This design was run with modified .lib files in place of the original ASAP7 PDK's. Gate delays, capacitances and power were changed (see the excerpt below), so these are not the results of the original ASAP7. The PDK's .lef, .gds and wire RC files are unchanged.

$ cat src/rtl/match_grid_led.sv
// match_grid_led: LED-grid controller for the card-matching game (ROWS x COLS cards).
// Latency: LEDs are registered one cycle behind state and inputs; FSM outputs are registered.
// Backpressure: pair_ready is held until match_valid; selects outside IDLE/ONE_UP are dropped.
//
// Ports:
//   clock, reset        rising-edge clock, synchronous active-high reset
//   cursor, select      card index under the cursor (row-major) and pick strobe
//   clear_found         new-game strobe; clears found mask, count and picks
//   match_valid/is_match compare result from the upstream card-compare logic
//   LEDs                registered LED drive, bit i = card i
//   card1_idx/card2_idx first and second pick
//   pair_ready, busy    pair awaiting compare / FSM in WAIT_CMP or REVEAL
//   found_count, all_found  number of found cards / every card found
//
// Optional build macro MATCH_GRID_LED_BLINK_EN: when defined, the cursor LED term
// blinks with a phase that toggles every tick; otherwise the cursor LED is steady.

module match_grid_led #(
   parameter int ROWS         = 6,
   parameter int COLS         = 6,
   parameter int TICK_DIV     = 25000000,
   parameter int REVEAL_TICKS = 2,
   localparam int N           = ROWS * COLS,
   localparam int IDX_W       = (N > 1) ? $clog2(N) : 1
) (
   input  logic             clock,
   input  logic             reset,
   input  logic [IDX_W-1:0] cursor,
   input  logic             select,
   input  logic             clear_found,
   input  logic             match_valid,
   input  logic             is_match,
   output logic [N-1:0]     LEDs,
   output logic [IDX_W-1:0] card1_idx,
   output logic [IDX_W-1:0] card2_idx,
   output logic             pair_ready,
   output logic             busy,
   output logic [IDX_W:0]   found_count,
   output logic             all_found
);

   localparam int PS_W = (TICK_DIV > 1) ? $clog2(TICK_DIV) : 1;
   localparam int TC_W = (REVEAL_TICKS > 1) ? $clog2(REVEAL_TICKS) : 1;
   localparam logic [PS_W-1:0]  PS_MAX = PS_W'(TICK_DIV - 1);
   localparam logic [TC_W-1:0]  TC_MAX = TC_W'(REVEAL_TICKS - 1);
   localparam logic [IDX_W:0]   N_CNT  = (IDX_W + 1)'(N);
   localparam logic [IDX_W:0]   TWO    = (IDX_W + 1)'(2);

   typedef enum logic [1:0] {IDLE, ONE_UP, WAIT_CMP, REVEAL} state_t;

   state_t           state;
   logic [N-1:0]     found;
   logic [PS_W-1:0]  prescaler;
   logic [TC_W-1:0]  tick_cnt;

   logic             tick;
   logic             in_range;
   logic             cursor_found;
   logic             pick_ok;
   logic             show1;
   logic             show2;
   logic             cursor_phase;
   logic [N-1:0]     led_next;

`ifdef MATCH_GRID_LED_BLINK_EN
   logic blink;
   assign cursor_phase = blink;
`else
   assign cursor_phase = 1'b1;
`endif

   assign tick = (prescaler == PS_MAX);

   always_comb begin
      // Widen by one bit so an out-of-range index is detectable even when N is a power of two.
      in_range     = ({1'b0, cursor} < N_CNT);
      cursor_found = 1'b0;
      for (int i = 0; i < N; i++) begin
         if (cursor == IDX_W'(i)) cursor_found = found[i];
      end

      pick_ok = select && in_range && !cursor_found &&
                ((state == IDLE) || ((state == ONE_UP) && (cursor != card1_idx)));

      show1 = (state != IDLE);
      show2 = (state == WAIT_CMP) || (state == REVEAL);

      led_next = '0;
      for (int i = 0; i < N; i++) begin
         led_next[i] = found[i]
                     | (in_range && (cursor == IDX_W'(i)) && cursor_phase)
                     | (show1 && (card1_idx == IDX_W'(i)))
                     | (show2 && (card2_idx == IDX_W'(i)));
      end
   end

   always_ff @(posedge clock) begin
      if (reset) begin
         state       <= IDLE;
         found       <= '0;
         card1_idx   <= '0;
         card2_idx   <= '0;
         pair_ready  <= 1'b0;
         busy        <= 1'b0;
         found_count <= '0;
         all_found   <= 1'b0;
         LEDs        <= '0;
         prescaler   <= '0;
         tick_cnt    <= '0;
`ifdef MATCH_GRID_LED_BLINK_EN
         blink       <= 1'b1;
`endif
      end else begin
         LEDs <= led_next;

         // Free-running prescaler, re-phased on REVEAL entry so the reveal lasts
         // exactly REVEAL_TICKS*TICK_DIV cycles.
         if (!clear_found && (state == WAIT_CMP) && match_valid && !is_match)
            prescaler <= '0;
         else if (tick)
            prescaler <= '0;
         else
            prescaler <= prescaler + 1'b1;

`ifdef MATCH_GRID_LED_BLINK_EN
         if (tick) blink <= ~blink;
`endif

         if (clear_found) begin
            state       <= IDLE;
            found       <= '0;
            found_count <= '0;
            all_found   <= 1'b0;
            card1_idx   <= '0;
            card2_idx   <= '0;
            pair_ready  <= 1'b0;
            busy        <= 1'b0;
            tick_cnt    <= '0;
         end else begin
            case (state)
               IDLE: begin
                  if (pick_ok) begin
                     card1_idx <= cursor;
                     state     <= ONE_UP;
                  end
               end
               ONE_UP: begin
                  if (pick_ok) begin
                     card2_idx  <= cursor;
                     pair_ready <= 1'b1;
                     busy       <= 1'b1;
                     state      <= WAIT_CMP;
                  end
               end
               WAIT_CMP: begin
                  if (match_valid) begin
                     pair_ready <= 1'b0;
                     if (is_match) begin
                        for (int i = 0; i < N; i++) begin
                           if ((card1_idx == IDX_W'(i)) || (card2_idx == IDX_W'(i)))
                              found[i] <= 1'b1;
                        end
                        found_count <= found_count + TWO;
                        all_found   <= ((found_count + TWO) == N_CNT);
                        busy        <= 1'b0;
                        state       <= IDLE;
                     end else begin
                        tick_cnt <= '0;
                        state    <= REVEAL;
                     end
                  end
               end
               REVEAL: begin
                  if (tick) begin
                     if (tick_cnt == TC_MAX) begin
                        tick_cnt <= '0;
                        busy     <= 1'b0;
                        state    <= IDLE;
                     end else begin
                        tick_cnt <= tick_cnt + 1'b1;
                     end
                  end
               end
               default: state <= IDLE;
            endcase
         end
      end
   end

endmodule

$ cat config.mk
export PLATFORM = asap7
export DESIGN_NAME = match_grid_led
export DESIGN_NICKNAME = d
export VERILOG_FILES = /design/src/rtl/match_grid_led.sv
export SDC_FILE = /design/constraint.sdc
export NUM_CORES = 1
export LEC_CHECK = 0
export ABC_AREA = 1
export BUFFER_PORTS_ARGS = -buffer_cell BUFx2_ASAP7_75t_R
export CAP_MARGIN = 20
export CORE_MARGIN = 1.2
export CORE_UTILIZATION = 50
export CORNER = TC
export CTS_CLUSTER_DIAMETER = 8
export DETAILED_ROUTE_END_ITERATION = 12
export HOLD_SLACK_MARGIN = 12.0
export PLACE_DENSITY_LB_ADDON = 0.3
export SETUP_SLACK_MARGIN = 20.0
export SYNTH_ARGS = -nofsm -noshare
export SYNTH_HDL_FRONTEND = slang
export SYNTH_SLANG_ARGS = --single-unit
export TC_NLDM_LIB_FILES = /design/modified/asap7sc7p5t_AO_RVT_TT_nldm_211120.lib /design/modified/asap7sc7p5t_INVBUF_RVT_TT_nldm_220122.lib /design/modified/asap7sc7p5t_OA_RVT_TT_nldm_211120.lib /design/modified/asap7sc7p5t_SIMPLE_RVT_TT_nldm_211120.lib /design/modified/asap7sc7p5t_SEQ_RVT_TT_nldm_220123.lib
$ cat constraint.sdc
# times in ps, capacitances in fF
create_clock -name clock -period 610 [get_ports clock]
set_clock_uncertainty 10 [all_clocks]
set_input_delay 61 -clock clock [delete_from_list [all_inputs] [get_ports clock]]
set_output_delay 61 -clock clock [all_outputs]
set_load 2 [all_outputs]
$ cat asap7_excerpts/config.mk
# Some lines of asap7/config.mk
# The design's config.mk overrides what is set with ?=.
export DONT_USE_CELLS          = *x1p*_ASAP7* *xp*_ASAP7*
export DONT_USE_CELLS          += SDF* ICG*
export IO_PLACER_H             ?= M4
export IO_PLACER_V             ?= M5
export MIN_ROUTING_LAYER       ?= M2
export MIN_CLK_ROUTING_LAYER   ?= M4
export MAX_ROUTING_LAYER       ?= M7
$ cat asap7_excerpts/tech.lef
# Some lines of asap7/lef/asap7_tech_1x_201209.lef
LAYER M1
  TYPE ROUTING ;
  DIRECTION VERTICAL ;
  PITCH 0.036 ;
  WIDTH 0.018 ;
END M1
LAYER M2
  TYPE ROUTING ;
  DIRECTION HORIZONTAL ;
  WIDTH 0.018 ;
  PITCH 0.045 0.036 ;
END M2
LAYER M3
  TYPE ROUTING ;
  DIRECTION VERTICAL ;
  PITCH 0.036 ;
  WIDTH 0.018 ;
END M3
LAYER M4
  TYPE ROUTING ;
  DIRECTION HORIZONTAL ;
  PITCH 0.048 ;
  WIDTH 0.024 ;
END M4
LAYER M5
  TYPE ROUTING ;
  DIRECTION VERTICAL ;
  PITCH 0.048 ;
  WIDTH 0.024 ;
END M5
LAYER M6
  TYPE ROUTING ;
  DIRECTION HORIZONTAL ;
  PITCH 0.064 ;
  WIDTH 0.032 ;
END M6
LAYER M7
  TYPE ROUTING ;
  DIRECTION VERTICAL ;
  PITCH 0.064 ;
  WIDTH 0.032 ;
  TYPE ROUTING ;
  DIRECTION VERTICAL ;
END M7
# Some lines of asap7/lef/asap7sc7p5t_28_R_1x_220121a.lef
SITE asap7sc7p5t
  CLASS CORE ;
  SIZE 0.054 BY 0.270 ;
END asap7sc7p5t
$ cat asap7_excerpts/setRC.tcl
# Some lines of asap7/setRC.tcl
# kohm/um and fF/um, for estimates until the routed wires are extracted.
set_layer_rc -layer M2 -resistance 4.62311E-02 -capacitance 1.84542E-01
set_layer_rc -layer M3 -resistance 3.63251E-02 -capacitance 1.53955E-01
set_layer_rc -layer M4 -resistance 2.03083E-02 -capacitance 1.89434E-01
set_layer_rc -layer M5 -resistance 1.93005E-02 -capacitance 1.71593E-01
set_layer_rc -layer M6 -resistance 1.18619E-02 -capacitance 1.76146E-01
set_layer_rc -layer M7 -resistance 1.25311E-02 -capacitance 1.47030E-01
set_wire_rc -signal -resistance 3.23151E-02 -capacitance 1.73323E-01
set_wire_rc -clock -resistance 5.13971E-02 -capacitance 1.44549E-01
$ cat asap7_excerpts/modified/cells.lib
/* modified .lib (not the original values) */
/* Excerpt of the modified library that the flow read. It holds, for a selection of cell families,
   the type with the most total area after synthesis of run 1. Some cells of the worst setup path
   after layout of run 1 are included. Some of that path's arcs have their delay table, with only
   the index points near the path's slews and loads. Where several tables fit an arc's edges, the
   slowest sets its delay; tables that set no delay on this path are left out. The other tables are
   samples, cut to their first index points. Units and nominal conditions, the same in each file,
   are given once. Everything else is left out. */
/* /design/modified/asap7sc7p5t_AO_RVT_TT_nldm_211120.lib (modified) */
library (asap7sc7p5t_AO_RVT_TT_nldm_211120) {
  delay_model : table_lookup;
  capacitive_load_unit (1,ff);
  leakage_power_unit : "1pW";
  time_unit : "1ps";
  voltage_unit : "1V";
  nom_voltage : 0.7;
  lu_table_template (delay_template_7x7_x1) {
    variable_1 : input_net_transition;
    variable_2 : total_output_net_capacitance;
  }
  cell (AO21x1_ASAP7_75t_R) {
    area : 0.08748;
    leakage_power () {
      value : 354.292;
    }
    pin (Y) {
      direction : output;
      function : "(A1 * A2) + (B)";
      max_capacitance : 46.08;
    }
    pin (A1) {
      direction : input;
      capacitance : 0.66723;
      rise_capacitance : 0.66723;
      fall_capacitance : 0.656975;
    }
    pin (A2) {
      direction : input;
      capacitance : 0.684024;
      rise_capacitance : 0.684024;
      fall_capacitance : 0.683532;
    }
    pin (B) {
      direction : input;
      capacitance : 0.684884;
      rise_capacitance : 0.677412;
      fall_capacitance : 0.684884;
    }
  }
  cell (AOI21x1_ASAP7_75t_R) {
    area : 0.11664;
    pin (Y) {
      direction : output;
      function : "(!A1 * !B) + (!A2 * !B)";
      max_capacitance : 23.04;
      timing () {
        related_pin : "A2";
        timing_sense : negative_unate;
        timing_type : combinational;
        cell_rise (delay_template_7x7_x1) {
          index_1 ("5, 10");
          index_2 ("0.72, 1.44");
          values ( \
            "6.04951, 7.71867", \
            "6.85857, 8.54833" \
          );
        }
      }
    }
    pin (A1) {
      direction : input;
      capacitance : 1.33502;
      rise_capacitance : 1.3186;
      fall_capacitance : 1.33502;
    }
    pin (A2) {
      direction : input;
      capacitance : 1.15595;
      rise_capacitance : 1.15595;
      fall_capacitance : 1.15496;
    }
    pin (B) {
      direction : input;
      capacitance : 1.36124;
      rise_capacitance : 1.36124;
      fall_capacitance : 1.35888;
    }
  }
}
/* /design/modified/asap7sc7p5t_INVBUF_RVT_TT_nldm_220122.lib (modified) */
library (asap7sc7p5t_INVBUF_RVT_TT_nldm_211120) {
  lu_table_template (delay_template_7x7_x1) {
    variable_1 : input_net_transition;
    variable_2 : total_output_net_capacitance;
  }
  cell (BUFx2_ASAP7_75t_R) {
    area : 0.0729;
    leakage_power () {
      value : 223.739;
    }
    pin (Y) {
      direction : output;
      function : "A";
      max_capacitance : 92.16;
      timing () {
        related_pin : "A";
        timing_sense : positive_unate;
        timing_type : combinational;
        cell_fall (delay_template_7x7_x1) {
          index_1 ("5, 10");
          index_2 ("2.88, 5.76");
          values ( \
            "11.6196, 14.4615", \
            "12.5413, 15.3836" \
          );
        }
      }
    }
    pin (A) {
      direction : input;
      capacitance : 0.438109;
      rise_capacitance : 0.438109;
      fall_capacitance : 0.438069;
    }
  }
  cell (INVx1_ASAP7_75t_R) {
    area : 0.04374;
    leakage_power () {
      value : 101.294;
    }
    pin (Y) {
      direction : output;
      function : "!A";
      max_capacitance : 46.08;
      timing () {
        related_pin : "A";
        timing_sense : negative_unate;
        timing_type : combinational;
        cell_fall (delay_template_7x7_x1) {
          index_1 ("5, 10");
          index_2 ("5.76, 11.52");
          values ( \
            "11.2119, 20.5713", \
            "12.0746, 21.3805" \
          );
        }
      }
    }
    pin (A) {
      direction : input;
      capacitance : 0.694319;
      rise_capacitance : 0.694319;
      fall_capacitance : 0.694005;
    }
  }
}
/* /design/modified/asap7sc7p5t_OA_RVT_TT_nldm_211120.lib (modified) */
library (asap7sc7p5t_OA_RVT_TT_nldm_211120) {
  lu_table_template (delay_template_7x7_x1) {
    variable_1 : input_net_transition;
    variable_2 : total_output_net_capacitance;
  }
  power_lut_template (power_template_7x7_x1) {
    variable_1 : input_transition_time;
    variable_2 : total_output_net_capacitance;
  }
  cell (OA21x2_ASAP7_75t_R) {
    area : 0.10206;
    leakage_power () {
      value : 465.894;
    }
    pin (Y) {
      direction : output;
      function : "(A1 * B) + (A2 * B)";
      max_capacitance : 92.16;
      internal_power () {
        related_pin : "B";
        when : "(!A1 * A2)";
        rise_power (power_template_7x7_x1) {
          index_1 ("5, 10, 20");
          index_2 ("1.44, 2.88, 5.76");
          values ( \
            "0.120142, 0.125948, 0.131839", \
            "0.117581, 0.123212, 0.129253", \
            "0.114687, 0.117293, 0.123854" \
          );
        }
      }
    }
    pin (A1) {
      direction : input;
      capacitance : 0.709996;
      rise_capacitance : 0.700346;
      fall_capacitance : 0.709996;
    }
    pin (A2) {
      direction : input;
      capacitance : 0.74866;
      rise_capacitance : 0.747423;
      fall_capacitance : 0.74866;
    }
    pin (B) {
      direction : input;
      capacitance : 0.732997;
      rise_capacitance : 0.732997;
      fall_capacitance : 0.723342;
    }
  }
  cell (OAI21x1_ASAP7_75t_R) {
    area : 0.11664;
    pin (Y) {
      direction : output;
      function : "(!A1 * !A2) + (!B)";
      max_capacitance : 46.08;
      timing () {
        related_pin : "B";
        timing_sense : negative_unate;
        timing_type : combinational;
        when : "(!A1 * A2)";
        cell_fall (delay_template_7x7_x1) {
          index_1 ("5, 10, 20");
          index_2 ("0.72, 1.44");
          values ( \
            "4.11372, 5.19745", \
            "4.9077, 5.94125", \
            "6.209, 7.50315" \
          );
        }
      }
    }
    pin (A1) {
      direction : input;
      capacitance : 1.42387;
      rise_capacitance : 1.42387;
      fall_capacitance : 1.40422;
    }
    pin (A2) {
      direction : input;
      capacitance : 1.2192;
      rise_capacitance : 1.2192;
      fall_capacitance : 1.2191;
    }
    pin (B) {
      direction : input;
      capacitance : 1.60088;
      rise_capacitance : 1.59814;
      fall_capacitance : 1.60088;
    }
  }
}
/* /design/modified/asap7sc7p5t_SIMPLE_RVT_TT_nldm_211120.lib (modified) */
library (asap7sc7p5t_SIMPLE_RVT_TT_nldm_211120) {
  lu_table_template (delay_template_7x7_x1) {
    variable_1 : input_net_transition;
    variable_2 : total_output_net_capacitance;
  }
  power_lut_template (power_template_7x7_x1) {
    variable_1 : input_transition_time;
    variable_2 : total_output_net_capacitance;
  }
  cell (AND3x1_ASAP7_75t_R) {
    area : 0.08748;
    leakage_power () {
      value : 291.196;
    }
    pin (Y) {
      direction : output;
      function : "(A * B * C)";
      max_capacitance : 46.08;
      internal_power () {
        related_pin : "C";
        rise_power (power_template_7x7_x1) {
          index_1 ("5, 10, 20");
          index_2 ("0.72, 1.44");
          values ( \
            "0.0913423, 0.0953268", \
            "0.0883386, 0.0921405", \
            "0.0839104, 0.0873598" \
          );
        }
      }
    }
    pin (A) {
      direction : input;
      capacitance : 0.566165;
      rise_capacitance : 0.565538;
      fall_capacitance : 0.566165;
    }
    pin (B) {
      direction : input;
      capacitance : 0.530894;
      rise_capacitance : 0.530894;
      fall_capacitance : 0.519457;
    }
    pin (C) {
      direction : input;
      capacitance : 0.530198;
      rise_capacitance : 0.530198;
      fall_capacitance : 0.517706;
    }
  }
  cell (AND4x1_ASAP7_75t_R) {
    area : 0.10206;
    pin (Y) {
      direction : output;
      function : "(A * B * C * D)";
      max_capacitance : 46.08;
      timing () {
        related_pin : "A";
        timing_sense : positive_unate;
        timing_type : combinational;
        cell_rise (delay_template_7x7_x1) {
          index_1 ("5, 10, 20");
          index_2 ("0.72, 1.44, 2.88");
          values ( \
            "14.0006, 16.1935, 19.9044", \
            "14.6007, 16.8123, 20.4959", \
            "15.9898, 18.1804, 21.8787" \
          );
        }
      }
    }
    pin (A) {
      direction : input;
      capacitance : 0.570835;
      rise_capacitance : 0.569724;
      fall_capacitance : 0.570835;
    }
    pin (B) {
      direction : input;
      capacitance : 0.53042;
      rise_capacitance : 0.53042;
      fall_capacitance : 0.519522;
    }
    pin (C) {
      direction : input;
      capacitance : 0.527332;
      rise_capacitance : 0.527332;
      fall_capacitance : 0.514646;
    }
    pin (D) {
      direction : input;
      capacitance : 0.545068;
      rise_capacitance : 0.545068;
      fall_capacitance : 0.53261;
    }
  }
  cell (NAND2x1_ASAP7_75t_R) {
    area : 0.08748;
    leakage_power () {
      value : 256.372;
    }
    pin (Y) {
      direction : output;
      function : "(!A) + (!B)";
      max_capacitance : 46.08;
      timing () {
        related_pin : "B";
        timing_sense : negative_unate;
        timing_type : combinational;
        cell_rise (delay_template_7x7_x1) {
          index_1 ("5, 10");
          index_2 ("0.72, 1.44, 2.88");
          values ( \
            "6.56682, 8.95643, 13.5284", \
            "7.92636, 10.2715, 14.853" \
          );
        }
      }
    }
    pin (A) {
      direction : input;
      capacitance : 1.0991;
      rise_capacitance : 1.0991;
      fall_capacitance : 1.05891;
    }
    pin (B) {
      direction : input;
      capacitance : 1.09927;
      rise_capacitance : 1.09762;
      fall_capacitance : 1.09927;
    }
  }
  cell (NOR2x2_ASAP7_75t_R) {
    area : 0.1458;
    leakage_power () {
      value : 244.548;
    }
    pin (Y) {
      direction : output;
      function : "(!A * !B)";
      max_capacitance : 92.16;
      timing () {
        related_pin : "A";
        timing_sense : negative_unate;
        timing_type : combinational;
        cell_rise (delay_template_7x7_x1) {
          index_1 ("5, 10");
          index_2 ("1.44, 2.88");
          values ( \
            "8.5765, 11.2069", \
            "9.94803, 12.5955" \
          );
        }
      }
    }
    pin (A) {
      direction : input;
      capacitance : 2.22041;
      rise_capacitance : 2.14204;
      fall_capacitance : 2.22041;
    }
    pin (B) {
      direction : input;
      capacitance : 2.35845;
      rise_capacitance : 2.35845;
      fall_capacitance : 2.35005;
    }
  }
  cell (OR3x1_ASAP7_75t_R) {
    area : 0.08748;
    leakage_power () {
      value : 222.27;
    }
    pin (Y) {
      direction : output;
      function : "(A) + (B) + (C)";
      max_capacitance : 46.08;
    }
    pin (A) {
      direction : input;
      capacitance : 0.550103;
      rise_capacitance : 0.550103;
      fall_capacitance : 0.548153;
    }
    pin (B) {
      direction : input;
      capacitance : 0.514348;
      rise_capacitance : 0.503821;
      fall_capacitance : 0.514348;
    }
    pin (C) {
      direction : input;
      capacitance : 0.514614;
      rise_capacitance : 0.503105;
      fall_capacitance : 0.514614;
    }
  }
  cell (OR4x1_ASAP7_75t_R) {
    area : 0.10206;
    pin (Y) {
      direction : output;
      function : "(A) + (B) + (C) + (D)";
      max_capacitance : 46.08;
      timing () {
        related_pin : "A";
        timing_sense : positive_unate;
        timing_type : combinational;
        cell_fall (delay_template_7x7_x1) {
          index_1 ("5, 10");
          index_2 ("0.72, 1.44");
          values ( \
            "16.1969, 18.2794", \
            "16.5976, 18.6732" \
          );
        }
      }
    }
    pin (A) {
      direction : input;
      capacitance : 0.554443;
      rise_capacitance : 0.554443;
      fall_capacitance : 0.551023;
    }
    pin (B) {
      direction : input;
      capacitance : 0.513225;
      rise_capacitance : 0.503199;
      fall_capacitance : 0.513225;
    }
    pin (C) {
      direction : input;
      capacitance : 0.509433;
      rise_capacitance : 0.499437;
      fall_capacitance : 0.509433;
    }
    pin (D) {
      direction : input;
      capacitance : 0.527526;
      rise_capacitance : 0.515957;
      fall_capacitance : 0.527526;
    }
  }
  cell (TIELOx1_ASAP7_75t_R) {
    area : 0.04374;
    leakage_power () {
      value : 2.96351;
    }
    pin (L) {
      direction : output;
      function : "0";
    }
  }
  cell (XNOR2x2_ASAP7_75t_R) {
    area : 0.16038;
    leakage_power () {
      value : 342.979;
    }
    pin (Y) {
      direction : output;
      function : "(A * B) + (!A * !B)";
      max_capacitance : 92.16;
      timing () {
        related_pin : "A";
        timing_sense : positive_unate;
        timing_type : combinational;
        when : "B";
        cell_rise (delay_template_7x7_x1) {
          index_1 ("5, 10");
          index_2 ("1.44, 2.88");
          values ( \
            "14.5237, 16.9748", \
            "15.2894, 17.7402" \
          );
        }
      }
    }
    pin (A) {
      direction : input;
      capacitance : 1.15746;
      rise_capacitance : 1.15239;
      fall_capacitance : 1.15746;
    }
    pin (B) {
      direction : input;
      capacitance : 1.11901;
      rise_capacitance : 1.11901;
      fall_capacitance : 0.994566;
    }
  }
}
/* /design/modified/asap7sc7p5t_SEQ_RVT_TT_nldm_220123.lib (modified) */
library (asap7sc7p5t_SEQ_RVT_TT_nldm_220123) {
  lu_table_template (delay_template_7x7) {
    variable_1 : input_net_transition;
    variable_2 : total_output_net_capacitance;
  }
  power_lut_template (passive_power_template_7x1) {
    variable_1 : input_transition_time;
  }
  cell (DFFHQNx1_ASAP7_75t_R) {
    area : 0.2916;
    leakage_power () {
      value : 629.479;
    }
    pin (QN) {
      direction : output;
      function : "IQN";
      max_capacitance : 46.08;
      timing () {
        related_pin : "CLK";
        timing_sense : non_unate;
        timing_type : rising_edge;
        cell_rise (delay_template_7x7) {
          index_1 ("5, 10, 20");
          index_2 ("0.72, 1.44");
          values ( \
            "30.0068, 33.1254", \
            "31.1112, 34.2334", \
            "33.1965, 36.3196" \
          );
        }
      }
    }
    pin (CLK) {
      direction : input;
      capacitance : 0.436757;
      rise_capacitance : 0.43651;
      fall_capacitance : 0.436757;
      internal_power () {
        when : "(!D * !QN)";
        fall_power (passive_power_template_7x1) {
          index_1 ("5, 10, 20");
          values ( \
            "0.602529, 0.598925, 0.592731" \
          );
        }
      }
    }
    pin (D) {
      direction : input;
      capacitance : 0.514116;
      rise_capacitance : 0.514116;
      fall_capacitance : 0.51125;
    }
    ff (IQN,IQNN) {
      clocked_on : "CLK";
      next_state : "!D";
    }
  }
}
Results with the modified .lib:
Use of the excerpt's cells after synthesis of run 1
- instances and area (cell ; number ; area of all instances (um^2)):
    DFFHQNx1 ; 121 ; 35.284
    AND3x1 ; 134 ; 11.722
    OA21x2 ; 83 ; 8.471
    INVx1 ; 155 ; 6.780
    AO21x1 ; 59 ; 5.161
    OAI21x1 ; 28 ; 3.266
    AOI21x1 ; 26 ; 3.033
    OR3x1 ; 32 ; 2.799
    BUFx2 ; 36 ; 2.624
    NAND2x1 ; 26 ; 2.274
    OR4x1 ; 19 ; 1.939
    AND4x1 ; 4 ; 0.408
    NOR2x2 ; 2 ; 0.292
    XNOR2x2 ; 1 ; 0.160
    TIELOx1 ; 1 ; 0.044
    types not in the excerpt (19) ; 175 ; 17.000
    all cells ; 902 ; 101.258

Cell delays on the worst setup path of the routed design of run 1
With extracted wires. A load is pins plus wire; the timer also models wire resistance, so a delay can differ from the table's value at that load.
- kind: input port to flip-flop
- input arrival: 61.0 ps
- arcs (cell ; timing arc ; transitions ; wire delay to the input (ps) ; input transition (ps) ; fanout ; load capacitance (fF) ; arc delay (ps) ; arrival at the output (ps)):
    BUFx2 ; A->Y ; fall->fall ; 0.1 ; 0.3 ; 5 ; 4.47 ; 12.0 ; 73.1
    INVx1 ; A->Y ; fall->rise ; 0.5 ; 11.4 ; 4 ; 3.03 ; 9.1 ; 82.7
    OR2x2 ; B->Y ; rise->rise ; 0.1 ; 15.1 ; 2 ; 1.37 ; 10.7 ; 93.5
    INVx1 ; A->Y ; rise->fall ; 0.1 ; 5.5 ; 9 ; 6.60 ; 12.1 ; 105.7
    AND3x1 ; B->Y ; fall->fall ; 1.1 ; 25.3 ; 2 ; 1.87 ; 13.3 ; 120.1
    NAND2x1 ; B->Y ; fall->rise ; 0.1 ; 8.7 ; 1 ; 1.68 ; 10.7 ; 130.9
    OAI21x1 ; B->Y ; rise->fall ; 0.1 ; 16.9 ; 1 ; 0.80 ; 5.9 ; 136.9
    OR4x1 ; A->Y ; fall->fall ; 0.1 ; 6.3 ; 1 ; 1.37 ; 18.1 ; 155.1
    OAI21x1 ; A2->Y ; fall->rise ; 0.1 ; 9.6 ; 1 ; 1.35 ; 7.0 ; 162.2
    AOI21x1 ; A2->Y ; rise->fall ; 0.2 ; 9.7 ; 1 ; 1.59 ; 6.7 ; 169.1
    OAI21x1 ; A2->Y ; fall->rise ; 0.2 ; 9.4 ; 1 ; 0.69 ; 5.7 ; 175.0
    AND4x1 ; A->Y ; rise->rise ; 0.1 ; 7.0 ; 1 ; 1.40 ; 16.3 ; 191.3
    OAI21x1 ; A2->Y ; rise->fall ; 0.1 ; 10.9 ; 1 ; 1.26 ; 5.4 ; 196.9
    AOI21x1 ; A2->Y ; fall->rise ; 0.1 ; 7.1 ; 1 ; 1.43 ; 8.0 ; 205.0
    OAI21x1 ; A2->Y ; rise->fall ; 0.2 ; 11.5 ; 1 ; 1.32 ; 5.6 ; 210.7
    AOI21x1 ; A2->Y ; fall->rise ; 0.1 ; 7.3 ; 1 ; 1.43 ; 8.0 ; 218.9
    OAI21x1 ; A2->Y ; rise->fall ; 0.2 ; 11.5 ; 3 ; 2.32 ; 6.9 ; 226.0
    OR5x1 ; A->Y ; fall->fall ; 0.4 ; 10.8 ; 13 ; 18.43 ; 49.6 ; 276.0
    OAI22x1 ; B1->Y ; fall->rise ; 2.6 ; 76.6 ; 1 ; 0.61 ; 12.3 ; 290.9
    AND2x2 ; B->Y ; rise->rise ; 0.1 ; 15.0 ; 1 ; 0.58 ; 10.8 ; 301.8
- arrival: 301.8 ps
- data required time: 629.0 ps
- slack: 327.1 ps

Results with the modified .lib:
==> insert_results.sql, run 1 <==
INSERT INTO impl_metrics (metric_group, metric, value, unit) VALUES
('clocking', 'ctsResizeCount', '0', ''),
('status', 'outcome', 'finished, final reports clean', ''),
('sta', 'min_period', '283', 'ps'),
('placement', 'detailedPlace.worstSlack', '294', 'ps'),
('setup_path', 'worstRegToRegCells', '18', ''),
('pwr', 'power_density', '5000', 'nW/um^2'),
('logic_synthesis', 'synth_top_area_cell', 'DFFHQNx1', ''),
('setup_path', 'worst_setup_path_startpoint', 'cursor[1]', ''),
('logic_synthesis', 'synth_flop_cell', 'DFFHQNx1', ''),
('setup_path', 'critical_path.startpoint_type', 'input port', ''),
('clocking', 'ctsRootBufferMaster', 'BUFx4', ''),
('logic_synthesis', 'ys_types', '34', ''),
('logic_synthesis', 'asyncSetResetFlopFracSynth', '0', '%'),
('sta', 'achievable-frequency', '3540', 'MHz'),
('logic_synthesis', 'synthSimpleGateAreaFrac', '32.4', '%'),
('layout', 'layout-drive-gt1-share', '34.5', '%'),
('routing', 'firstDrtPassIters', '4', ''),
('sta', 'fin_hold_ws', '22.7', 'ps'),
('setup_path', 'worstPathMaxFanout', '13', ''),
('sta', 'setup_viol_count_final', '0', ''),
('hold_path', 'worst_hold_path_type', 'flop to flop', ''),
('placement', 'place_area', '106', 'um^2'),
('logic_synthesis', 'portion_of_the_post_synthesis_area_used_by_sequential_elements', '34.8', '%'),
('setup_path', 'rr_endpoint', 'prescaler[24]', ''),
('logic_synthesis', 'ys_ff_latch', '121', ''),
('placement', 'dp.final_hpwl', '1550', 'um'),
('setup_path', 'timing.critical_path.arrival', '302', 'ps'),
('clocking', 'max_root_sink_buffers', '2', ''),
('placement', 'number_of_buffers_inserted_by_port_buffering', '68', ''),
('routing', 'drt-vias-per-instance', '7.21', ''),
('logic_synthesis', 'synth_fp_nets', '914', ''),
('layout', 'non_filler_cell_area_final', '112', 'um^2'),
('setup_path', 'crit_required', '629', 'ps'),
('grt', 'globalRoute.busiestLayer', 'M2', ''),
('placement', 'gp_congestion', '0.599', ''),
('sta', 'timing.setup.tns', '0', 'ps'),
('logic_synthesis', 'post_synthesis_cell_area', '101', 'um^2'),
('grt', 'grt_util_m2', '22.5', '%'),
('routing', 'routed_wirelength', '2220', 'um'),
('grt', 'global_route.usage.total', '9.77', '%'),
('grt', 'grt_pass1_vias', '7085', ''),
('clocking', 'clock_latency_on_the_worst_skew_pair', '41', 'ps'),
('logic_synthesis', 'synthXorXnorAreaFrac', '0.317', '%'),
('routing', 'antenna_violating_nets_post_route', '0', ''),
('sta', 'slew-limit-headroom', '49.9', '%'),
('sta', 'finalHoldViolCount', '0', ''),
('setup_path', 'setup.worst_path.end_class', 'flop', ''),
('sta', 'timing_max_transition_violations_final', '0', ''),
('layout', 'filler_cell_count', '1111', ''),
('logic_synthesis', 'synth.top_cells.by_area', 'DFFHQNx1, AND3x1, AND2x2', ''),
('pwr', 'cellLeakagePower', '301', 'nW'),
('floorplanning', 'coreArea', '199', 'um^2'),
('routing', 'initialDrtViolationCount', '165', ''),
('logic_synthesis', 'syn_inst', '902', ''),
('floorplanning', 'floorplan.die.width', '16.6', 'um'),
('clocking', 'cts_max_level', '4', ''),
('setup_path', 'worst-setup-path-type', 'input port to flop', ''),
('logic_synthesis', 'synth-compound-area-share', '22.2', '%'),
('floorplanning', 'num_io_pins', '70', ''),
('grt', 'global_route.usage.m3', '19.1', '%'),
('logic_synthesis', 'yosys.area_share.adder', '0', '%'),
('grt', 'maximum_number_of_pins_on_one_net_before_global_route_repair', '49', ''),
('placement', 'dp_cells', '1035', ''),
('grt', 'm4_usage', '3.41', '%'),
('sta', 'tightestPinTransition', '160', 'ps'),
('routing', 'routed-wl-m4', '238', 'um'),
('floorplanning', 'die_height', '16.6', 'um'),
('clocking', 'hold_buffers', '0', ''),
('clocking', 'post-cts-setup-buffer-count', '0', ''),
('floorplanning', 'die_area', '277', 'um^2'),
('logic_synthesis', 'synth_top_area_share', '34.8', '%');
==> cells in the mapped netlist (2+ instances only) <==
library cell / number
AND5x1: 3
OAI21x1: 28
INVx2: 6
AO21x1: 59
AO22x1: 5
DFFHQNx1: 121
OR4x1: 19
AO221x1: 9
INVx1: 155
AND4x1: 4
NOR2x2: 2
OR2x2: 8
AND2x4: 3
AND3x4: 2
BUFx3: 2
AND3x1: 134
AND2x2: 118
NAND2x1: 26
BUFx6f: 3
NOR2x1: 3
OA21x2: 83
AND3x2: 3
OR3x1: 32
AOI21x1: 26
BUFx2: 36
OR5x1: 4
==> sequential cells by signal, indices dropped and copies added, names as in the netlist <==
| register | count |
|---|---|
| card2_idx | 6 |
| LEDs | 36 |
| busy | 1 |
| state | 2 |
| all_found | 1 |
| tick_cnt | 1 |
| pair_ready | 1 |
| found_count | 6 |
| card1_idx | 6 |
| found | 36 |
| prescaler | 25 |
==> area by class of cell <==
type / instances / area [um^2] / share of cell area (%)
tie cells: 1 / 0.0437 / 0.0391
multi-input cells: 578 / 55.6 / 49.7
flip-flops and latches: 121 / 35.3 / 31.6
clock buffers: 21 / 4.45 / 3.98
inverters: 161 / 7.13 / 6.38
repair buffers: 70 / 5.37 / 4.80
well taps: 104 / 3.03 / 2.71
clock inverters: 11 / 0.860 / 0.770
==> critical path, stage by stage <==
cell	delay, ps
BUFx2	12
INVx1	9
OR2x2	11
INVx1	12
AND3x1	13
NAND2x1	11
OAI21x1	6
OR4x1	18
OAI21x1	7
AOI21x1	7
OAI21x1	6
AND4x1	16
OAI21x1	5
AOI21x1	8
OAI21x1	6
AOI21x1	8
OAI21x1	7
OR5x1	50
OAI22x1	12
AND2x2	11
==> routing by layer <==
| metal | part of all wire, % | up-vias |
|---|---|---|
| M7 | 0 | - |
| M4 | 11 | 95 |
| M6 | 0 | 0 |
| M1 | - | 3089 |
| M5 | 3.0 | 0 |
| M3 | 47 | 485 |
| M2 | 39 | 4027 |
==> logic make-up after synthesis <==
group                     Yosys count
xor gates and xnor gates            2
and+or+nand+nor                   362
buffers and inverters             202
DFF                               121
AOI/OAI and AO/OA                 214
other                               1
==> report_power, final <==
part           switching [mW]  internal, mW
combinational          0.0255        0.0111
clock                   0.100         0.167
sequential            0.00120         0.253
total                   0.127         0.432
==> how the worst min path moves through the flow <==
stage	slack [ps]	endpoint	startpoint
CTS	23	LEDs[31]	reset
global placement	23	busy	busy
global route	23	LEDs[31]	reset
finish	23	busy	busy
floorplan	22	busy	busy
detailed placement	23	busy	busy
Power figures use the tool's default switching activity.
==> run 2: changes to the inputs <==
Clock period 610 ps to 230 ps, I/O delays scaled along.
Results with the modified .lib:
==> insert_results.sql, run 2 (synthesized netlist as in run 1, its figures left out) <==
INSERT INTO impl_metrics (metric_group, metric, value, unit) VALUES
('status', 'outcome', 'complete, but fails checks', ''),
('status', 'violations_in_the_final_reports', 'setup timing', ''),
('layout', 'layout-drive-gt1-share', '41.1', '%'),
('clocking', 'ctsRootBufferMaster', 'BUFx4', ''),
('hold_path', 'worst_hold_stages', '6', ''),
('grt', 'grt_remaining_overflow', '0', ''),
('sta', 'post-route-worst-setup-slack', '-12.1', 'ps'),
('placement', 'number_of_buffers_inserted_by_port_buffering', '68', ''),
('sta', 'setup_viol_count_final', '21', ''),
('routing', 'initialDrtViolationCount', '237', ''),
('setup_path', 'worstRegToRegCells', '18', ''),
('setup_path', 'setup.worst_path.end_class', 'flop', ''),
('pwr', 'worst_ir_drop_vdd', '0.00484', 'V'),
('hold_path', 'worst_hold_path_type', 'input port to flop', ''),
('setup_path', 'timing.critical_path.arrival', '260', 'ps'),
('clocking', 'tritoncts', 'built', ''),
('sta', 'timing.setup.tns', '-169', 'ps'),
('placement', 'dp_cells', '1101', ''),
('sta', 'achievable-frequency', '4130', 'MHz'),
('sta', 'fin_hold_ws', '12.2', 'ps'),
('pwr', 'report.power.total', '1.51', 'mW'),
('routing', 'firstDrtPassIters', '4', ''),
('floorplanning', 'coreArea', '199', 'um^2'),
('floorplanning', 'num_io_pins', '70', ''),
('sta', 'finalHoldViolCount', '0', ''),
('grt', 'maximum_number_of_pins_on_one_net_before_global_route_repair', '50', ''),
('sta', 'period_utilization_post_route', '105', '%'),
('clocking', 'clkSlewWorstSetupHoldPaths', '8', 'ps'),
('routing', 'routed_wirelength', '2330', 'um'),
('placement', 'dp.final_hpwl', '1630', 'um'),
('layout', 'instances_no_fill', '1166', ''),
('layout', 'reg.largest.list', 'LEDs x36, found x36, prescaler x25', ''),
('layout', 'layout_common_cells', 'INVx1, AND3x1, DFFHQNx1', ''),
('routing', 'antenna_violating_nets_post_route', '0', ''),
('flow_run', 'drv_cap', '0', ''),
('layout', 'antennaDiodeCount', '0', ''),
('routing', 'drc', '0', ''),
('sta', 'rsz0062_at_grt', 'true', ''),
('grt', 'grt_pass1_vias', '7226', ''),
('layout', 'layout.cells.most_common', 'INVx1', ''),
('setup_path', 'critical_path.startpoint_type', 'flop', ''),
('sta', 'timing_max_transition_violations_final', '0', ''),
('layout', 'finish.net_count', '1061', ''),
('setup_path', 'worstPathMaxFanout', '13', ''),
('clocking', 'cts_inserted_buffers', '17', ''),
('sta', 'min_period', '242', 'ps'),
('clocking', 'cts_max_level', '4', ''),
('layout', 'synthToLayoutAreaGrowth', '19.5', '%'),
('floorplanning', 'die_height', '16.6', 'um'),
('grt', 'global_route.usage.total', '10.1', '%'),
('pwr', 'cellLeakagePower', '328', 'nW'),
('layout', 'share_of_the_core_filled_with_cells', '60.9', '%'),
('floorplanning', 'floorplan.die.width', '16.6', 'um'),
('sta', 'slew-limit-headroom', '66.8', '%'),
('placement', 'gp_congestion', '0.595', ''),
('floorplanning', 'initial_core_util', '51.0', '%'),
('sta', 'tightestPinTransition', '106', 'ps'),
('floorplanning', 'die_area', '277', 'um^2'),
('pwr', 'power_density', '12500', 'nW/um^2'),
('floorplanning', 'placementRows', '52', ''),
('routing', 'via_count', '8161', ''),
('clocking', 'cts_sinks', '121', ''),
('routing', 'route.detailed.wl_per_inst', '2.00', 'um'),
('routing', 'drt-vias-per-instance', '7.00', ''),
('grt', 'first_pass_grt_wire_length', '3610', 'um'),
('setup_path', 'crit_required', '247', 'ps'),
('setup_path', 'worst-setup-path-type', 'flop to flop', ''),
('clocking', 'clock_latency_on_the_worst_skew_pair', '43', 'ps'),
('clocking', 'max_root_sink_buffers', '2', '');
## run 2: cell types whose count changed in the layout (fill, tap and decap cells not counted), sizes merged
cell and change:
BUF +103, INV -4
## run 2: final cells by class
cell class | instances | area [um^2]
clock inverter | 7 | 0.525
clock buffer | 25 | 4.83
multi-input combinational | 578 | 56.0
fill | 1069 | 77.7
tie | 1 | 0.0437
tap | 104 | 3.03
timing repair buffer | 169 | 14.1
inverter | 161 | 7.19
sequential | 121 | 35.3
## run 2: worst paths after layout
kind | slack (ps) | end | startpoint
worst max-delay path | -12 | card2_idx[2] | found[2]
worst min-delay path | 12 | tick_cnt | is_match
worst max register to register | -12 | card2_idx[2] | found[2]
worst min register to register | 23 | busy | busy
## run 2: power by group
| group | leakage, nW | internal [mW] | switching (mW) | total [mW] |
|---|---|---|---|---|
| sequential | 72.6 | 0.672 | 0.00303 | 0.675 |
| combinational | 243 | 0.0507 | 0.0732 | 0.124 |
| clock | 12.8 | 0.463 | 0.251 | 0.714 |
## run 2: worst max-delay path: stages (launching register included)
cell and delay, ps:
DFFHQNx1 34, OR4x1 9, AND2x2 9, AND3x1 13, OAI21x1 5, OR4x1 19
OAI21x1 7, AOI21x1 6, OAI21x1 6, AND4x1 17, OAI21x1 6, AOI21x1 8
OAI21x1 6, AOI21x1 8, OAI21x1 7, OR4x1 18, BUFx6f 10, OR4x1 18
AOI21x1 7
## run 2: what timing repair did
item	in CTS	in global routing
pin swaps	6	7
hold endpoints to repair	25	1
endpoints found under the setup margin	25	28
setup buffers	7	5
gates resized for setup	5	6
hold buffers	20	1
## run 2: layer usage
metal | part of all wire, % | wire length, um | GRT usage [%] | vias to the layer above
M4 | 12 | 275 | 2.79 | 71
M3 | 48 | 1110 | 20.0 | 575
M2 | 38 | 886 | 23.9 | 4228
M7 | 0 | 0 | 0 | -
M6 | 0 | 0 | 0 | 0
M5 | 2.3 | 54 | 2.50 | 0
M1 | - | - | - | 3287
## run 2: per-stage QoR
step	setup WS [ps]	instance area (um^2)
6_report	-12.1	121
5_1_grt	-15.4	121
4_1_cts	-6.93	120
3_5_place_dp	-24.4	113
3_3_place_gp	-21.1	113
2_1_floorplan	-16.8	102
==> run 3: changes to the inputs <==
Settings changed: CAP_MARGIN 20 to 0, RECOVER_POWER set to 50.
Clock period 230 ps to 295 ps, I/O delays scaled along.
Results with the modified .lib:
==> insert_results.sql, run 3 (synthesized netlist as in run 1, its figures left out) <==
INSERT INTO impl_metrics (metric_group, metric, value, unit) VALUES
('pwr', 'report.power.total', '1.11', 'mW'),
('sta', 'tightestPinTransition', '140', 'ps'),
('pwr', 'power.share.clock', '45.4', '%'),
('clocking', 'cts_sinks', '121', ''),
('setup_path', 'timing.critical_path.arrival', '290', 'ps'),
('layout', 'antennaDiodeCount', '0', ''),
('sta', 'setup_viol_count_final', '0', ''),
('floorplanning', 'num_io_pins', '70', ''),
('routing', 'routed-wl-m4', '282', 'um'),
('routing', 'antenna_violating_nets_post_route', '0', ''),
('layout', 'filler_cell_count', '1121', ''),
('clocking', 'cts_inserted_buffers', '17', ''),
('pwr', 'comb_power_share', '7.3', '%'),
('pwr', 'cellLeakagePower', '302', 'nW'),
('setup_path', 'path_common_cell', 'INVx2', ''),
('placement', 'dp_cells', '1044', ''),
('sta', 'finalHoldViolCount', '0', ''),
('layout', 'instances_no_fill', '1090', ''),
('hold_path', 'worst_hold_stages', '5', ''),
('floorplanning', 'die_height', '16.6', 'um'),
('setup_path', 'worst-path-buf-inv', '5', ''),
('pwr', 'net-switching-power', '0.255', 'mW'),
('grt', 'global_route.usage.total', '10.0', '%'),
('setup_path', 'setup.worst_path.end_class', 'flop', ''),
('placement', 'dp.final_hpwl', '1580', 'um'),
('hold_path', 'timing.hold.worst.start', 'cursor[3]', ''),
('layout', 'layout-drive-gt1-share', '36.1', '%'),
('setup_path', 'worst_setup_path_startpoint', 'prescaler[0]', ''),
('clocking', 'ctsRootBufferMaster', 'BUFx4', ''),
('placement', 'gp_congestion', '0.611', ''),
('grt', 'grt_remaining_overflow', '0', ''),
('setup_path', 'critical_path.cell_chain', 'INVx2 > AND2x4 > AND3x2 > AND3x2 > INVx2 > OR4x2 > NOR2x2 > INVx2 > NOR2x2 > AND3x2 > AND3x4 > AND2x4 > AND3x4 > AND3x1 > INVx1 > OR2x2 > AO21x2 > INVx2', ''),
('layout', 'finish.net_count', '985', ''),
('clocking', 'clkSlewWorstSetupHoldPaths', '8', 'ps'),
('sta', 'timing_max_transition_violations_final', '0', ''),
('pwr', 'power_density', '9870', 'nW/um^2'),
('routing', 'via_count', '7925', ''),
('layout', 'layout_common_cells', 'INVx1, AND3x1, DFFHQNx1', ''),
('setup_path', 'worst-r2r-setup-slack', '30', 'ps'),
('setup_path', 'rr_endpoint', 'prescaler[24]', ''),
('hold_path', 'worstHoldEndpoint', 'card1_idx[3]', ''),
('sta', 'rsz0062_at_grt', 'false', ''),
('setup_path', 'worst_r2r_startpoint', 'prescaler[0]', ''),
('routing', 'drc', '0', ''),
('setup_path', 'crit_slowest_cell', 'DFFHQNx1', ''),
('layout', 'reg.largest.list', 'LEDs x36, found x36, prescaler x25', ''),
('setup_path', 'crit_required', '319', 'ps'),
('sta', 'fin_hold_ws', '12.7', 'ps'),
('clocking', 'tritoncts', 'built', ''),
('sta', 'slew-limit-headroom', '56.2', '%'),
('routing', 'route.detailed.wl_per_inst', '2.08', 'um'),
('routing', 'initialDrtViolationCount', '244', ''),
('setup_path', 'worstPathMaxFanout', '4', ''),
('floorplanning', 'initial_core_util', '51.0', '%'),
('layout', 'synthToLayoutAreaGrowth', '11.5', '%'),
('setup_path', 'worstRegToRegCells', '18', ''),
('pwr', 'netSwitchingFraction', '22.9', '%'),
('placement', 'detailedPlace.worstSlack', '15.6', 'ps'),
('routing', 'routed_wirelength', '2270', 'um'),
('floorplanning', 'coreArea', '199', 'um^2'),
('layout', 'layout.cells.most_common', 'INVx1', ''),
('layout', 'non_filler_cell_area_final', '113', 'um^2'),
('grt', 'first_pass_grt_wire_length', '3590', 'um'),
('routing', 'drt-vias-per-instance', '7.27', ''),
('sta', 'timing.setup.tns', '0', 'ps'),
('sta', 'min_period', '265', 'ps'),
('sta', 'period_utilization_post_route', '89.9', '%'),
('routing', 'firstDrtPassIters', '4', ''),
('status', 'outcome', 'finished, final reports clean', ''),
('clocking', 'max_root_sink_buffers', '2', ''),
('pwr', 'internal_power', '0.859', 'mW'),
('clocking', 'cts_max_level', '4', ''),
('hold_path', 'worst_hold_path_type', 'input port to flop', ''),
('placement', 'place_area', '107', 'um^2'),
('grt', 'maximum_number_of_pins_on_one_net_before_global_route_repair', '43', ''),
('setup_path', 'critical-path-top-delay-family', 'simple AND/OR/NAND/NOR gates', ''),
('placement', 'number_of_buffers_inserted_by_port_buffering', '68', ''),
('floorplanning', 'die_area', '277', 'um^2'),
('flow_run', 'drv_cap', '0', ''),
('pwr', 'worst_ir_drop_vdd', '0.00322', 'V'),
('clocking', 'clock_latency_on_the_worst_skew_pair', '41', 'ps'),
('pwr', 'seq_power_share', '47.3', '%'),
('routing', 'wl_m2', '833', 'um'),
('setup_path', 'critical_path.startpoint_type', 'flop', ''),
('layout', 'share_of_the_core_filled_with_cells', '56.8', '%'),
('setup_path', 'worst-setup-path-type', 'flop to flop', ''),
('sta', 'achievable-frequency', '3770', 'MHz'),
('routing', 'wl_m3', '1080', 'um'),
('grt', 'grt_pass1_vias', '7244', ''),
('floorplanning', 'floorplan.die.width', '16.6', 'um'),
('sta', 'post-route-worst-setup-slack', '29.7', 'ps'),
('floorplanning', 'placementRows', '52', ''),
('setup_path', 'timing.critical_path.slowest_cell_delay', '38', 'ps');
## run 3: tightest hold or removal path, stage by stage
cell	delay [ps]
BUFx2	8
BUFx2	11
INVx1	7
OR4x1	9
AOI21x1	5
## run 3: metal layers
layer	GRT usage [%]	part of all wire [%]	vias up
M1	-	-	3135
M6	0	0	0
M3	19.5	48	598
M4	3.69	12	90
M7	0	0	-
M5	3.11	3.2	0
M2	22.7	37	4102
## run 3: layout make-up
type,count,area (um^2),share of cell area [%]
inverter,161,7.13,6.32
tap,104,3.03,2.69
clock inverter,10,0.714,0.633
clock buffer,22,4.07,3.60
multi-input combinational,578,55.7,49.3
tie,1,0.0437,0.0387
sequential,121,35.3,31.3
timing repair buffer,93,6.93,6.14
## run 3: timing repair
action                     in CTS  in global routing
hold endpoints to repair       17                  0
setup endpoints to repair       0                  1
hold buffers                   12                  0
resized for setup               0                  1
setup buffers                   0                  2
## run 3: worst max path at each step
stage	to	depth (start not counted)
after floorplan	prescaler[24]	18
after global routing	prescaler[24]	18
after global placement	card1_idx[0]	20
after detailed placement	card1_idx[1]	20
after CTS	prescaler[24]	18
final	prescaler[24]	18
## run 3: power groups by stage
stage,sequential [mW],clock (mW),combinational (mW)
5_1_grt,0.526,0.525,0.0852
3_3_place_gp,0.535,0,0.0778
4_1_cts,0.527,0.508,0.0810
3_5_place_dp,0.535,0,0.0780
2_1_floorplan,0.534,0,0.0670
6_report,0.527,0.506,0.0818
